==> src/rtl/riscv_scoreboard_pkg.sv <==
// riscv_scoreboard_pkg
// Shared constants for the register-file hazard scoreboard: default widths
// and the result latencies used by the issue stage when tagging writers.
package riscv_scoreboard_pkg;

   localparam int RF_ADDR_WIDTH_DEF = 5;
   localparam int LAT_WIDTH_DEF     = 3;

   // Cycles until a result is forwardable, counted from the issue edge.
   localparam int LAT_ALU    = 0;
   localparam int LAT_LOAD   = 1;
   localparam int LAT_MULDIV = 6;

   // Largest outstanding-writer count a register can track.
   localparam logic [1:0] INFLIGHT_MAX = 2'd3;

endpackage

==> src/rtl/riscv_sb_entry.sv <==
// riscv_sb_entry
// Tracking state for one architectural register: how many writers are in
// flight and how many cycles remain before the youngest result is forwardable.
//
// Ports
//   clk, rst      clock, asynchronous active-high reset
//   inc           an accepted issue writes this register
//   dec_wb        a register-file write for this register retires
//   dec_kill      an in-flight writer of this register is squashed
//   lat           latency loaded into the countdown on inc
//   inflight      outstanding writer count (0..3)
//   cnt           remaining cycles before the result is forwardable
module riscv_sb_entry
   import riscv_scoreboard_pkg::*;
#(
   parameter int LAT_WIDTH = LAT_WIDTH_DEF
) (
   input  logic                 clk,
   input  logic                 rst,
   input  logic                 inc,
   input  logic                 dec_wb,
   input  logic                 dec_kill,
   input  logic [LAT_WIDTH-1:0] lat,
   output logic [1:0]           inflight,
   output logic [LAT_WIDTH-1:0] cnt
);

   logic [1:0]           inflight_q, inflight_d;
   logic [LAT_WIDTH-1:0] cnt_q, cnt_d;
   logic [2:0]           up;
   logic [2:0]           dn;
   logic [2:0]           diff;
   logic                 underflow;

   always_comb begin
      up        = {1'b0, inflight_q} + {2'b00, inc};
      dn        = {2'b00, dec_wb} + {2'b00, dec_kill};
      diff      = 3'd0;
      underflow = 1'b0;
      inflight_d = inflight_q;

      // Net the increment against both decrement sources; clamp at 0 on a
      // retire with nothing outstanding, and at the max as a safety net (the
      // WAW stall keeps an issue from arriving when already full).
      if (dn > up) begin
         underflow  = 1'b1;
         inflight_d = 2'd0;
      end else begin
         diff = up - dn;
         if (diff > {1'b0, INFLIGHT_MAX}) begin
            inflight_d = INFLIGHT_MAX;
         end else begin
            inflight_d = diff[1:0];
         end
      end

      if (inc) begin
         cnt_d = lat;
      end else if (cnt_q != '0) begin
         cnt_d = cnt_q - LAT_WIDTH'(1);
      end else begin
         cnt_d = cnt_q;
      end

      // No writer left means no result to wait on.
      if (inflight_d == 2'd0) begin
         cnt_d = '0;
      end
   end

   always_ff @(posedge clk or posedge rst) begin
      if (rst) begin
         inflight_q <= 2'd0;
         cnt_q      <= '0;
      end else begin
         inflight_q <= inflight_d;
         cnt_q      <= cnt_d;
      end
   end

   assign inflight = inflight_q;
   assign cnt      = cnt_q;

   // Retiring or killing a writer that was never issued is a pipeline bug.
   a_no_underflow : assert property (@(posedge clk) disable iff (rst) !underflow);

endmodule

==> src/rtl/riscv_scoreboard.sv <==
// riscv_scoreboard
// ID-stage hazard scoreboard. Tracks pending writes per register and raises
// stall when the decoded instruction reads a result that is not yet
// forwardable, or would exceed the writer count its destination can track.
//
// Ports
//   clk, rst                         clock, asynchronous active-high reset
//   issue_valid                      instruction wants to advance ID->EX
//   issue_rs1/rs2, issue_rs*_used    source registers and read enables
//   issue_rd, issue_we, issue_lat    destination, write enable, result latency
//   wb_valid, wb_rd                  register-file write retiring this cycle
//   kill_valid, kill_rd              in-flight writer squashed by flush
//   stall                            hold ID, bubble EX (combinational)
//   busy                             any register has a pending write
//   pending                          per-register pending flag
module riscv_scoreboard
   import riscv_scoreboard_pkg::*;
#(
   parameter int RF_ADDR_WIDTH = RF_ADDR_WIDTH_DEF,
   parameter int LAT_WIDTH     = LAT_WIDTH_DEF,
   localparam int NREGS        = 2**RF_ADDR_WIDTH
) (
   input  logic                     clk,
   input  logic                     rst,
   input  logic                     issue_valid,
   input  logic [RF_ADDR_WIDTH-1:0] issue_rs1,
   input  logic [RF_ADDR_WIDTH-1:0] issue_rs2,
   input  logic                     issue_rs1_used,
   input  logic                     issue_rs2_used,
   input  logic [RF_ADDR_WIDTH-1:0] issue_rd,
   input  logic                     issue_we,
   input  logic [LAT_WIDTH-1:0]     issue_lat,
   input  logic                     wb_valid,
   input  logic [RF_ADDR_WIDTH-1:0] wb_rd,
   input  logic                     kill_valid,
   input  logic [RF_ADDR_WIDTH-1:0] kill_rd,
   output logic                     stall,
   output logic                     busy,
   output logic [NREGS-1:0]         pending
);

   logic [1:0]           inflight [NREGS];
   logic [LAT_WIDTH-1:0] cnt      [NREGS];
   logic                 raw_hit;
   logic                 waw_full;
   logic                 accept;
   logic                 wr_en;

   // x0 is hardwired; it never carries a hazard.
   assign inflight[0] = 2'd0;
   assign cnt[0]      = '0;

   genvar r;
   generate
      for (r = 1; r < NREGS; r++) begin : g_entry
         riscv_sb_entry #(
            .LAT_WIDTH (LAT_WIDTH)
         ) u_entry (
            .clk      (clk),
            .rst      (rst),
            .inc      (wr_en && (issue_rd == RF_ADDR_WIDTH'(r))),
            .dec_wb   (wb_valid && (wb_rd == RF_ADDR_WIDTH'(r))),
            .dec_kill (kill_valid && (kill_rd == RF_ADDR_WIDTH'(r))),
            .lat      (issue_lat),
            .inflight (inflight[r]),
            .cnt      (cnt[r])
         );
      end
   endgenerate

   // Hazards look only at registered state: a same-cycle writeback is
   // covered by the forwarding path, not by clearing the stall early.
   always_comb begin
      raw_hit = 1'b0;
      if (issue_rs1_used && (issue_rs1 != '0) &&
          (inflight[issue_rs1] != 2'd0) && (cnt[issue_rs1] != '0)) begin
         raw_hit = 1'b1;
      end
      if (issue_rs2_used && (issue_rs2 != '0) &&
          (inflight[issue_rs2] != 2'd0) && (cnt[issue_rs2] != '0)) begin
         raw_hit = 1'b1;
      end

      waw_full = issue_we && (issue_rd != '0) && (inflight[issue_rd] == INFLIGHT_MAX);

      stall  = issue_valid && (raw_hit || waw_full) && !rst;
      accept = issue_valid && !stall;
      wr_en  = accept && issue_we && (issue_rd != '0);
   end

   always_comb begin
      pending = '0;
      for (int i = 0; i < NREGS; i++) begin
         pending[i] = (inflight[i] != 2'd0);
      end
   end

   assign busy = |pending;

endmodule

==> config.mk <==
export PLATFORM = ihp-sg13g2
export DESIGN_NAME = riscv_scoreboard
export DESIGN_NICKNAME = d
export VERILOG_FILES = /design/src/rtl/riscv_scoreboard_pkg.sv /design/src/rtl/riscv_sb_entry.sv /design/src/rtl/riscv_scoreboard.sv
export SDC_FILE = /design/constraint.sdc
export NUM_CORES = 1
export LEC_CHECK = 0
export BUFFER_PORTS_ARGS = -buffer_cell sg13g2_buf_4
export CAP_MARGIN = 20
export CORE_ASPECT_RATIO = 2
export CORE_UTILIZATION = 57
export CTS_BUF_LIST = sg13g2_buf_4 sg13g2_buf_8 sg13g2_buf_16
export CTS_CLUSTER_DIAMETER = 60
export DETAILED_ROUTE_END_ITERATION = 8
export HOLD_SLACK_MARGIN = 0.03
export PLACE_DENSITY = 0.79
export SLEW_MARGIN = 20
export SYNTH_ARGS = -nofsm -noshare
export SYNTH_HDL_FRONTEND = slang
export SYNTH_SLANG_ARGS = --single-unit
export TNS_END_PERCENT = 50
==> constraint.sdc <==
create_clock -name clk -period 3.95 [get_ports clk]
set_input_delay 1.185 -clock clk [delete_from_list [all_inputs] [get_ports clk]]
set_output_delay 1.185 -clock clk [all_outputs]
set_load 0.02 [all_outputs]
==> impl_metrics.toml, run 1 <==
[min_path]
hp-class = "register to register"
holdPathEnd = "g_entry[12].u_entry.cnt[2]"
hold_depth = 2
min_from = "g_entry[12].u_entry.cnt[2]"

[layout]
synthToLayoutAreaGrowth_pct = 5.429
drive_gt1_share_pct = 8.513
layout.nets = 1983
antennaDiodeCount = 0

[route]
wl_metal4_microns = 10510
dr.pass1.iters = 5
route.metal3.wl_microns = 22390
drtIter0Drc = 1599
drcViolationCount = 0
wl_microns = 63830
wl_metal2_microns = 30840
avgViaCountPerCell = 7.414
ant_nets = 0
post_drt_wl_per_cell_microns = 32.73
routed-via-count = 14457

[critical_path]
path_class = "primary input to output port"
rr_endpoint = "g_entry[16].u_entry.cnt[0]"
critPathCaptureType = "output port"
arrival_ps = 2650
worstPathMaxFanout = 8
critPathLaunchType = "primary input"
r2r_start = "g_entry[29].u_entry.cnt[1]"
reg2regPathDepth = 11
rrSetupSlack_ps = 1140
required_ps = 2760

[cts]
cts_made_buffers = 49
postCtsHoldBufs = 0
cts_tree = "built"
clkTransAtPathRegs_ps = 20
cts_sinks = 155
cts-root-buf = "buf_16"
cts_resized = 0
clk_latency_ps = 290
cts_buffer_depth = 3
h-tree-depth = 5
cts_setup_buffers = 0

[sta]
fin_crit_ps = 3835
fmax_mhz = 260.7
relSlewSlack_pct = 77.42
maxSlewViolCount = 0
fin_tns_setup_ps = 0
period_share_pct = 97.09
grt_setup_unrepaired = "no"
worstMarginPinSlew_ps = 566.2
fanout_violations = 1
setup-violations-final = 0
hold_viol = 0
worst_slack_ps = 114.8
finClkSkew_ps = 8.645

[grt]
grt_max_degree = 17
grt_pass1_vias = 12725
grtUsageTotal_pct = 13.73
antenna_found_initial = 0
grt-ovfl-total = 0
grt_first_pass_wirelength_microns = 94530

[synthesis]
yosys_most_used_dff = "dfrbpq_1"
synth-simple-area-share_pct = 33.87
post-synth-top-count-cell = "nor2_1"
syn_avg_cell_area_sq_um = 12.85
yosys_warnings = 1
yosys.cell_types.count = 39
synth_comb_area_leader = "simple AND/OR/NAND/NOR gates"
synth_common_cells = "nor2_1, nand2_1, o21ai_1"
syn-num-nets = 2023
synth_xor_area_share_pct = 3.695
ys_ff_latch = 155
syn_inst = 1987
yosysTopAreaCellShare_pct = 29.74
synthMuxAreaShare_pct = 5.699
synth_compound_area_share_pct = 14.13
synth.area.top_cells = "dfrbpq_1, o21ai_1, nor2_1"
yosysTopAreaCell = "dfrbpq_1"
ys_seq_area_share_pct = 29.74
syn_area_sq_mm = 0.02553

[floorplanning]
coreArea_sq_mm = 0.04401
die_area_sq_mm = 0.06174
rows = 78
start_util_pct = 58.01
io_pins = 70
die_w_microns = 184.7
n_tap_cell = 0
die_h_microns = 334.3

[pwr]
leakage_nw = 1230
ir_worst_vdd_mv = 4.964
power-per-cell-area_mw_per_mm2 = 218.4

[run_status]
status = "finished, violations left"
violations = "fanout limit"

[placement]
post-place-ws_ps = 146.2
gp_congestion = 0.5419
dp_hpwl_microns = 51880
io_buffers = 68

[run]
cap_viol_max_count = 0
logic make-up (layout without fill, tap and decap cells):
logic type / after synthesis / count (layout)
XOR/XNOR: 65 / 65
other: 1 / 1
multiplexers: 67 / 67
buffers and inverters: 378 / 341
AO/OA/AOI/OAI: 358 / 358
AND/OR/NAND/NOR: 963 / 963
flip-flops: 155 / 155
registers in the layout (all words and copies together), names as in the netlist:
signal / count
g_entry.u_entry.cnt: 93
g_entry.u_entry.inflight: 62
power by group:
part           internal (mW)  switching, mW
Combinational          0.379          0.522
Clock                   1.80          0.658
Sequential              2.34          0.183
cell usage in the layout, fill, tap and decap left out:
cell,synthesis,layout
a21o_1,32,32
a21oi_1,110,110
a21oi_2,2,2
a221oi_1,37,37
a22oi_1,18,18
and2_1,74,74
and3_1,19,19
and4_1,7,7
buf_1,142,117
buf_16,1,49
buf_2,82,1
buf_4,37,68
dfrbpq_1,155,155
inv_1,97,101
inv_2,3,4
inv_8,1,1
mux2_1,55,55
mux4_1,12,12
nand2_1,173,173
nand2b_1,47,47
nand3_1,102,102
nand3b_1,10,10
nand4_1,25,25
nor2_1,192,192
nor2_2,16,16
nor2b_1,31,31
nor2b_2,1,1
nor3_1,124,124
nor3_2,17,17
nor4_1,25,25
nor4_2,7,7
o21ai_1,159,159
or2_1,70,70
or3_1,17,17
or4_1,6,6
tielo,1,1
xnor2_1,39,39
xor2_1,26,26
worst max path at each step:
stage / from / end / depth (start not counted)
floorplan: issue_rs1[0] / stall / 12
detailed placement: issue_rs1[0] / stall / 10
global route: issue_rs1[0] / stall / 10
global placement: issue_rs1[0] / stall / 10
finish: issue_rs1[0] / stall / 10
CTS: issue_rs1[0] / stall / 10
per-layer routing:
layer   share of wire, %  GRT usage [%]
Metal5              0.14              0
Metal3                35          16.33
Metal4                16          4.345
Metal2                48          36.67
worst max-delay path, stage by stage:
cell      delay (ps)
buf_4             90
buf_1            230
mux4_1           290
nand3b_1         110
o21ai_1           60
o21ai_1           90
a221oi_1         280
nor2_2           160
inv_8             60
buf_4            100
final cells by class:
class,instances,area [sq um]
clock buffer,49,2223
clock inverter,5,27.22
fill,2335,17090
inverter,101,569.7
multi-input combinational,1453,14650
sequential,155,7593
tie,1,7.258
timing repair buffer,186,1845
metrics by stage:
step / util [%] / cell area (sq um) / hold slack (ps) / total power [mW] / std cells
2_1_floorplan: - / 25540 / 290.4 / 3.235 / 1987
3_3_place_gp: 56.05 / 24670 / 303.7 / 3.381 / 1896
3_5_place_dp: 56.05 / 24670 / 321.2 / 3.405 / 1896
4_1_cts: 61.16 / 26920 / 326.3 / 5.859 / 1950
5_1_grt: 61.16 / 26920 / 364.2 / 6.047 / 1950
6_report: 61.16 / 26920 / 331.2 / 5.878 / 1950
(Power assumes the default switching activity.)
==> run 2, diff against run 1 <==
--- a/config.mk
+++ b/config.mk
@@ -8,12 +8,11 @@
 export BUFFER_PORTS_ARGS = -buffer_cell sg13g2_buf_4
 export CAP_MARGIN = 20
 export CORE_ASPECT_RATIO = 2
-export CORE_UTILIZATION = 57
+export CORE_UTILIZATION = 40
 export CTS_BUF_LIST = sg13g2_buf_4 sg13g2_buf_8 sg13g2_buf_16
 export CTS_CLUSTER_DIAMETER = 60
 export DETAILED_ROUTE_END_ITERATION = 8
 export HOLD_SLACK_MARGIN = 0.03
-export PLACE_DENSITY = 0.79
 export SLEW_MARGIN = 20
 export SYNTH_ARGS = -nofsm -noshare
 export SYNTH_HDL_FRONTEND = slang
==> constraint.sdc (replaced) <==
create_clock -name clk -period 3.5 [get_ports clk]
set_input_delay 1.05 -clock clk [delete_from_list [all_inputs] [get_ports clk]]
set_output_delay 1.05 -clock clk [all_outputs]
set_load 0.02 [all_outputs]
==> run 2 against run 1 <==
The flow still finishes with violations (fanout limit). Sequential share of layout area fell by 0.25 points. Register-to-register slack got worse by 290 ps. First-iteration DRC count fell by 14%. Count of clock-buffer cells in the layout did not move. Sequential power rose by 13%. Power rose by 14%. Non-clock buffer count rose by 27. Worst hold slack got worse by 15 ps.
==> impl_metrics.toml, run 2 (synthesis gave the netlist of run 1 again) <==
[sta]
maxSlewViolCount = 0
fanout_violations = 1
worstMarginPinSlew_ps = 552.7
hold_viol = 0
fin_crit_ps = 3443
grt_setup_unrepaired = "no"
relSlewSlack_pct = 77.96
finClkSkew_ps = 14.88
setup-violations-final = 0
period_share_pct = 98.36
fmax_mhz = 290.5
fin_tns_setup_ps = 0

[route]
dr.pass1.iters = 5
drtIter0Drc = 1373
post_drt_wl_per_cell_microns = 34.73
avgViaCountPerCell = 7.292
ant_nets = 0
wl_microns = 68650
routed-via-count = 14417
drcViolationCount = 0

[grt]
grt-ovfl-total = 0
grt_pass1_vias = 12881
antenna_found_initial = 0
grt_max_degree = 17
grtUsageTotal_pct = 10.79
grt_first_pass_wirelength_microns = 99190

[layout]
synthToLayoutAreaGrowth_pct = 6.381
fillCellCount = 3980
final_area_sq_mm = 0.02716
mostFrequentLayoutCell = "nor2_1"
largest_reg_flops = 93
layout.nets = 2010
antennaDiodeCount = 0
mostFrequentLayoutCells = "nor2_1, nand2_1, o21ai_1"
stdcell_count = 1977
drive_gt1_share_pct = 9.155

[pwr]
p_seq_share_pct = 42.5
leakage_nw = 2393
ir_worst_vdd_mv = 7.290
power_frac_clock_pct = 41.9
power-per-cell-area_mw_per_mm2 = 245.9
p_int_mw = 5.100
p_sw_mw = 1.578
comb_power_share_pct = 15.6
power_mw = 6.681
swShare_pct = 23.62

[floorplanning]
die_area_sq_mm = 0.08382
n_tap_cell = 0
die_h_microns = 392.3
start_util_pct = 40.35
die_w_microns = 213.7
coreArea_sq_mm = 0.06328
io_pins = 70
rows = 94

[placement]
gp_congestion = 0.6292
dp.cells = 1921
dp_hpwl_microns = 56620
dpl_cell_area_sq_mm = 0.02488
io_buffers = 68

[cts]
h-tree-depth = 5
clk_latency_ps = 300
cts_made_buffers = 49
cts_sinks = 155
cts_tree = "built"
clkTransAtPathRegs_ps = 20
cts-root-buf = "buf_16"
postCtsHoldBufs = 0
cts_buffer_depth = 3

[critical_path]
critPathLaunchType = "primary input"
arrival_ps = 2390
r2r_start = "g_entry[22].u_entry.cnt[0]"
required_ps = 2450
worstPathMaxFanout = 8
path_class = "primary input to output port"
path_cells = "buf_4 -> buf_2 -> mux4_1 -> nand3b_1 -> o21ai_1 -> o21ai_1 -> a221oi_1 -> buf_2 -> nor2_2 -> buf_8 -> inv_8 -> buf_4"
cpPeakStageDelay_ps = 260
crit_path_start = "issue_rs1[0]"
critPathCaptureType = "output port"
slowest_stage = "mux4_1"

[min_path]
hp-class = "register to register"
min_from = "g_entry[12].u_entry.cnt[2]"

[run_status]
status = "finished, violations left"
violations = "fanout limit"

[run]
cap_viol_max_count = 0
## run 2: changes by cell type in the layout (fill, tap and decap cells not counted)
cell,delta
buf_2,+13
buf_1,+12
buf_4,+1
buf_8,+1
## run 2: final timing paths
check / end / slack (ps) / cells after the start
setup / recovery: stall / 60 / 12
hold / removal: g_entry[12].u_entry.cnt[2] / 320 / 2
setup reg to reg: g_entry[27].u_entry.cnt[0] / 850 / 12
hold reg to reg: g_entry[12].u_entry.cnt[2] / 320 / 2
max in group asynchronous: g_entry[11].u_entry.cnt[1] / 1640 / 5
min in group asynchronous: g_entry[30].u_entry.inflight[1] / 1050 / 2
## run 2: stage by stage
| step | util [%] | worst slack, ps | hold WS, ps |
|---|---|---|---|
| 2_1_floorplan | - | 58.72 | 290.4 |
| 3_3_place_gp | 39.32 | 37.00 | 305.3 |
| 3_5_place_dp | 39.32 | 33.71 | 311.7 |
| 4_1_cts | 42.88 | 23.59 | 317.9 |
| 5_1_grt | 42.93 | 14.77 | 347.6 |
| 6_report | 42.93 | 57.45 | 316.1 |
## run 2: final cells by class
cell class                      instances  area, sq um  share of cell area (%)
Clock buffer                           49         2223                   8.182
Clock inverter                          5        27.22                  0.1002
Inverter                              101        569.7                   2.097
Multi-Input combinational cell       1453        14650                   53.95
Sequential cell                       155         7593                   27.95
Tie cell                                1        7.258                 0.02672
Timing Repair Buffer                  213         2088                   7.688
## run 2: routing by layer
metal	share of wire [%]	track usage (%)	up-vias	wire, microns
Metal5	0.047	0	-	32
Metal4	14	3.097	8	9884
Metal3	36	13.32	920	24610
Metal2	50	28.53	6730	34120
Metal1	-	-	6759	-
## run 2: what timing repair did
item | 4_1_cts | 5_1_grt
setup buffers | 0 | 2
setup endpoints to repair | 0 | 1
gates resized for setup | 0 | 0
## run 2: critical path, delay by kind of cell
kind,cells,cell delay [ps]
buffers and inverters,6,600
AOI/OAI and AO/OA,3,320
muxes,1,260
and+or+nand+nor,2,160
## run 2: power by group through the flow
stage | clock network, mW | registers (mW) | logic (mW)
2_1_floorplan | 0 | 2.69 | 0.963
3_3_place_gp | 0 | 2.84 | 1.00
3_5_place_dp | 0 | 2.85 | 1.02
4_1_cts | 2.82 | 2.83 | 1.03
5_1_grt | 2.90 | 2.86 | 1.14
6_report | 2.80 | 2.84 | 1.04
==> run 3, diff against run 2 <==
--- a/config.mk
+++ b/config.mk
@@ -5,6 +5,7 @@
 export SDC_FILE = /design/constraint.sdc
 export NUM_CORES = 1
 export LEC_CHECK = 0
+export ABC_AREA = 1
 export BUFFER_PORTS_ARGS = -buffer_cell sg13g2_buf_4
 export CAP_MARGIN = 20
 export CORE_ASPECT_RATIO = 2
==> run 3 against run 2 <==
The run still ends with fanout limit unresolved. Fmax is essentially flat. Sequential power grew 21%. Design area grew 2.7%. Count of clock-buffer cells in the layout is the same. Wire length grew 2.2%. Largest cell class unchanged.
==> impl_metrics.toml, run 3 <==
[run_status]
status = "finished, violations left"
violations = "fanout limit"

[route]
drcViolationCount = 0
ant_nets = 0
drtIter0Drc = 1447
wl_metal4_microns = 10540
wl_metal2_microns = 34330
avgViaCountPerCell = 6.440
dr.pass1.iters = 5
route.metal3.wl_microns = 24830
routed-via-count = 14787
post_drt_wl_per_cell_microns = 30.56
top_layer = "Metal5"
wl_microns = 70180

[sta]
relSlewSlack_pct = 85.12
setup-violations-final = 0
fanout_violations = 1
hold_viol = 0
maxSlewViolCount = 0
fin_crit_ps = 3440
fmax_mhz = 290.7
hold_ws_ps = 348.5
worstMarginPinSlew_ps = 373.0
finClkSkew_ps = 13.73
period_share_pct = 98.29

[layout]
largest_reg_flops = 93
mostFrequentLayoutCell = "nand2_1"
final_core_util_pct = 43.97
stdcell_count = 2296
synthToLayoutAreaGrowth_pct = 8.572
antennaDiodeCount = 0
mostFrequentLayoutCells = "nand2_1, inv_1, nor2_1"
drive_gt1_share_pct = 13.33
layout.nets = 2329

[cts]
clk_latency_ps = 300
cts_tree = "built"
cts-root-buf = "buf_16"
postCtsHoldBufs = 0
cts_buffer_depth = 3
clkTransAtPathRegs_ps = 20
h-tree-depth = 5
cts_made_buffers = 49
cts_sinks = 155

[placement]
io_buffers = 68
gp_congestion = 0.6826
dp.cells = 2226
dp_hpwl_microns = 58390

[pwr]
comb_power_share_pct = 30.1
swShare_pct = 31.47
p_int_mw = 6.114
p_sw_mw = 2.808
power-per-cell-area_mw_per_mm2 = 319.9
leakage_nw = 2368
ir_worst_vdd_mv = 11.77
power_mw = 8.924
power_frac_clock_pct = 31.3
p_seq_share_pct = 38.6

[synthesis]
yosys_warnings = 1
synth.area.top_cells = "dfrbpq_1, nand2_1, inv_1"
yosysTopAreaCellShare_pct = 29.55
post-synth-top-count-cell = "nand2_1"
yosysTopAreaCell = "dfrbpq_1"
synth_common_cells = "nand2_1, inv_1, nor2_1"
yosys_most_used_dff = "dfrbpq_1"
syn_inst = 2199
syn_area_sq_mm = 0.02570
syn-num-nets = 2235
ys_ff_latch = 155
syn_avg_cell_area_sq_um = 11.69
ys_seq_area_share_pct = 29.55
yosys.cell_types.count = 38

[critical_path]
worstPathMaxFanout = 8
critPathCaptureType = "output port"
path_class = "primary input to output port"
required_ps = 2450
r2r_start = "g_entry[26].u_entry.cnt[0]"
critPathLaunchType = "primary input"
rr_endpoint = "g_entry[30].u_entry.cnt[1]"
rrSetupSlack_ps = 900
reg2regPathDepth = 20
arrival_ps = 2390

[grt]
grt_max_degree = 17
grt_first_pass_wirelength_microns = 101300
antenna_found_initial = 0
grt-ovfl-total = 0
grtUsageTotal_pct = 11.07
grt_pass1_vias = 13348

[floorplanning]
die_w_microns = 214.2
start_util_pct = 40.50
rows = 94
die_h_microns = 393.4
n_tap_cell = 0
io_pins = 70
coreArea_sq_mm = 0.06345
die_area_sq_mm = 0.08428

[min_path]
hp-class = "register to register"
holdPathEnd = "g_entry[3].u_entry.inflight[0]"
hold_depth = 2
min_from = "g_entry[3].u_entry.inflight[1]"

[run]
cap_viol_max_count = 0
run 3: cell count changes in the layout (fill, tap and decap cells not counted), moves of 57 or more:
cell	change
nand2_1	+238
inv_1	+251
or2_1	-68
nor2_1	+57
nand2_2	+66
nor3_1	-84
run 3: logic make-up (layout without fill, tap and decap cells):
| group | after synthesis | in the layout | synth area share, % |
|---|---|---|---|
| buffers and inverters | 503 | 600 | 16.23 |
| DFF | 155 | 155 | 29.55 |
| xor gates and xnor gates | 110 | 110 | 6.214 |
| and+or+nand+nor | 1069 | 1069 | 34.50 |
| other | 1 | 1 | 0.02825 |
| AOI/OAI and AO/OA | 359 | 359 | 13.33 |
| muxes | 2 | 2 | 0.1412 |
run 3: layer usage:
layer	global-route usage, %	vias up
Metal1	-	7054
Metal5	0.1177	-
Metal3	14.04	977
Metal2	29.28	6707
Metal4	2.499	49
run 3: area by class of cell:
| class | instances | area [sq um] |
|---|---|---|
| clock inverter | 5 | 27.22 |
| sequential | 155 | 7593 |
| timing repair buffer | 180 | 1976 |
| fill | 4003 | 35550 |
| multi-input combinational | 1540 | 13950 |
| tie | 1 | 7.258 |
| inverter | 366 | 2126 |
| clock buffer | 49 | 2223 |
run 3: stage by stage:
step           instance area, sq um  setup WS, ps  setup TNS (ps)
2_1_floorplan                 25700         523.2               0
3_3_place_gp                  25420        -189.1           -2812
3_5_place_dp                  25420        -207.0           -5705
4_1_cts                       27700         30.86               0
5_1_grt                       27900        -2.639          -2.639
6_report                      27900         59.93               0
run 3: worst max-delay path, stage by stage:
cell	delay (ps)
buf_4	140
inv_16	50
nor2_2	170
buf_1	160
nand2_1	60
o21ai_1	90
a21oi_1	110
nand3_1	60
nand2_2	60
nand2_2	40
nand2_2	50
nand2_2	40
nand3_1	80
nand2_2	60
inv_1	70
buf_4	100
run 3: worst max-delay path by stage:
stage	from	end	slack, ps
after floorplan	issue_rs2[0]	stall	520
final	issue_rs1[1]	stall	60
after CTS	issue_rd[1]	stall	30
after detailed placement	issue_rs1[0]	g_entry[30].u_entry.cnt[1]	-210
after global routing	issue_rs1[0]	stall	-3
after global placement	issue_rs1[0]	g_entry[30].u_entry.cnt[1]	-190
run 3: power by group through the flow:
stage               clock network (mW)  logic, mW  registers (mW)
floorplan                            0       2.08            3.20
global placement                     0       2.57            3.45
detailed placement                   0       2.63            3.45
CTS                               2.81       2.65            3.44
global route                      2.89       2.95            3.49
finish                            2.79       2.69            3.44
run 3: timing repair:
action	4_1_cts	5_1_grt
pin swaps	3	4
endpoints found under the setup margin	1	1
gates resized for setup	3	10
setup buffers	4	12
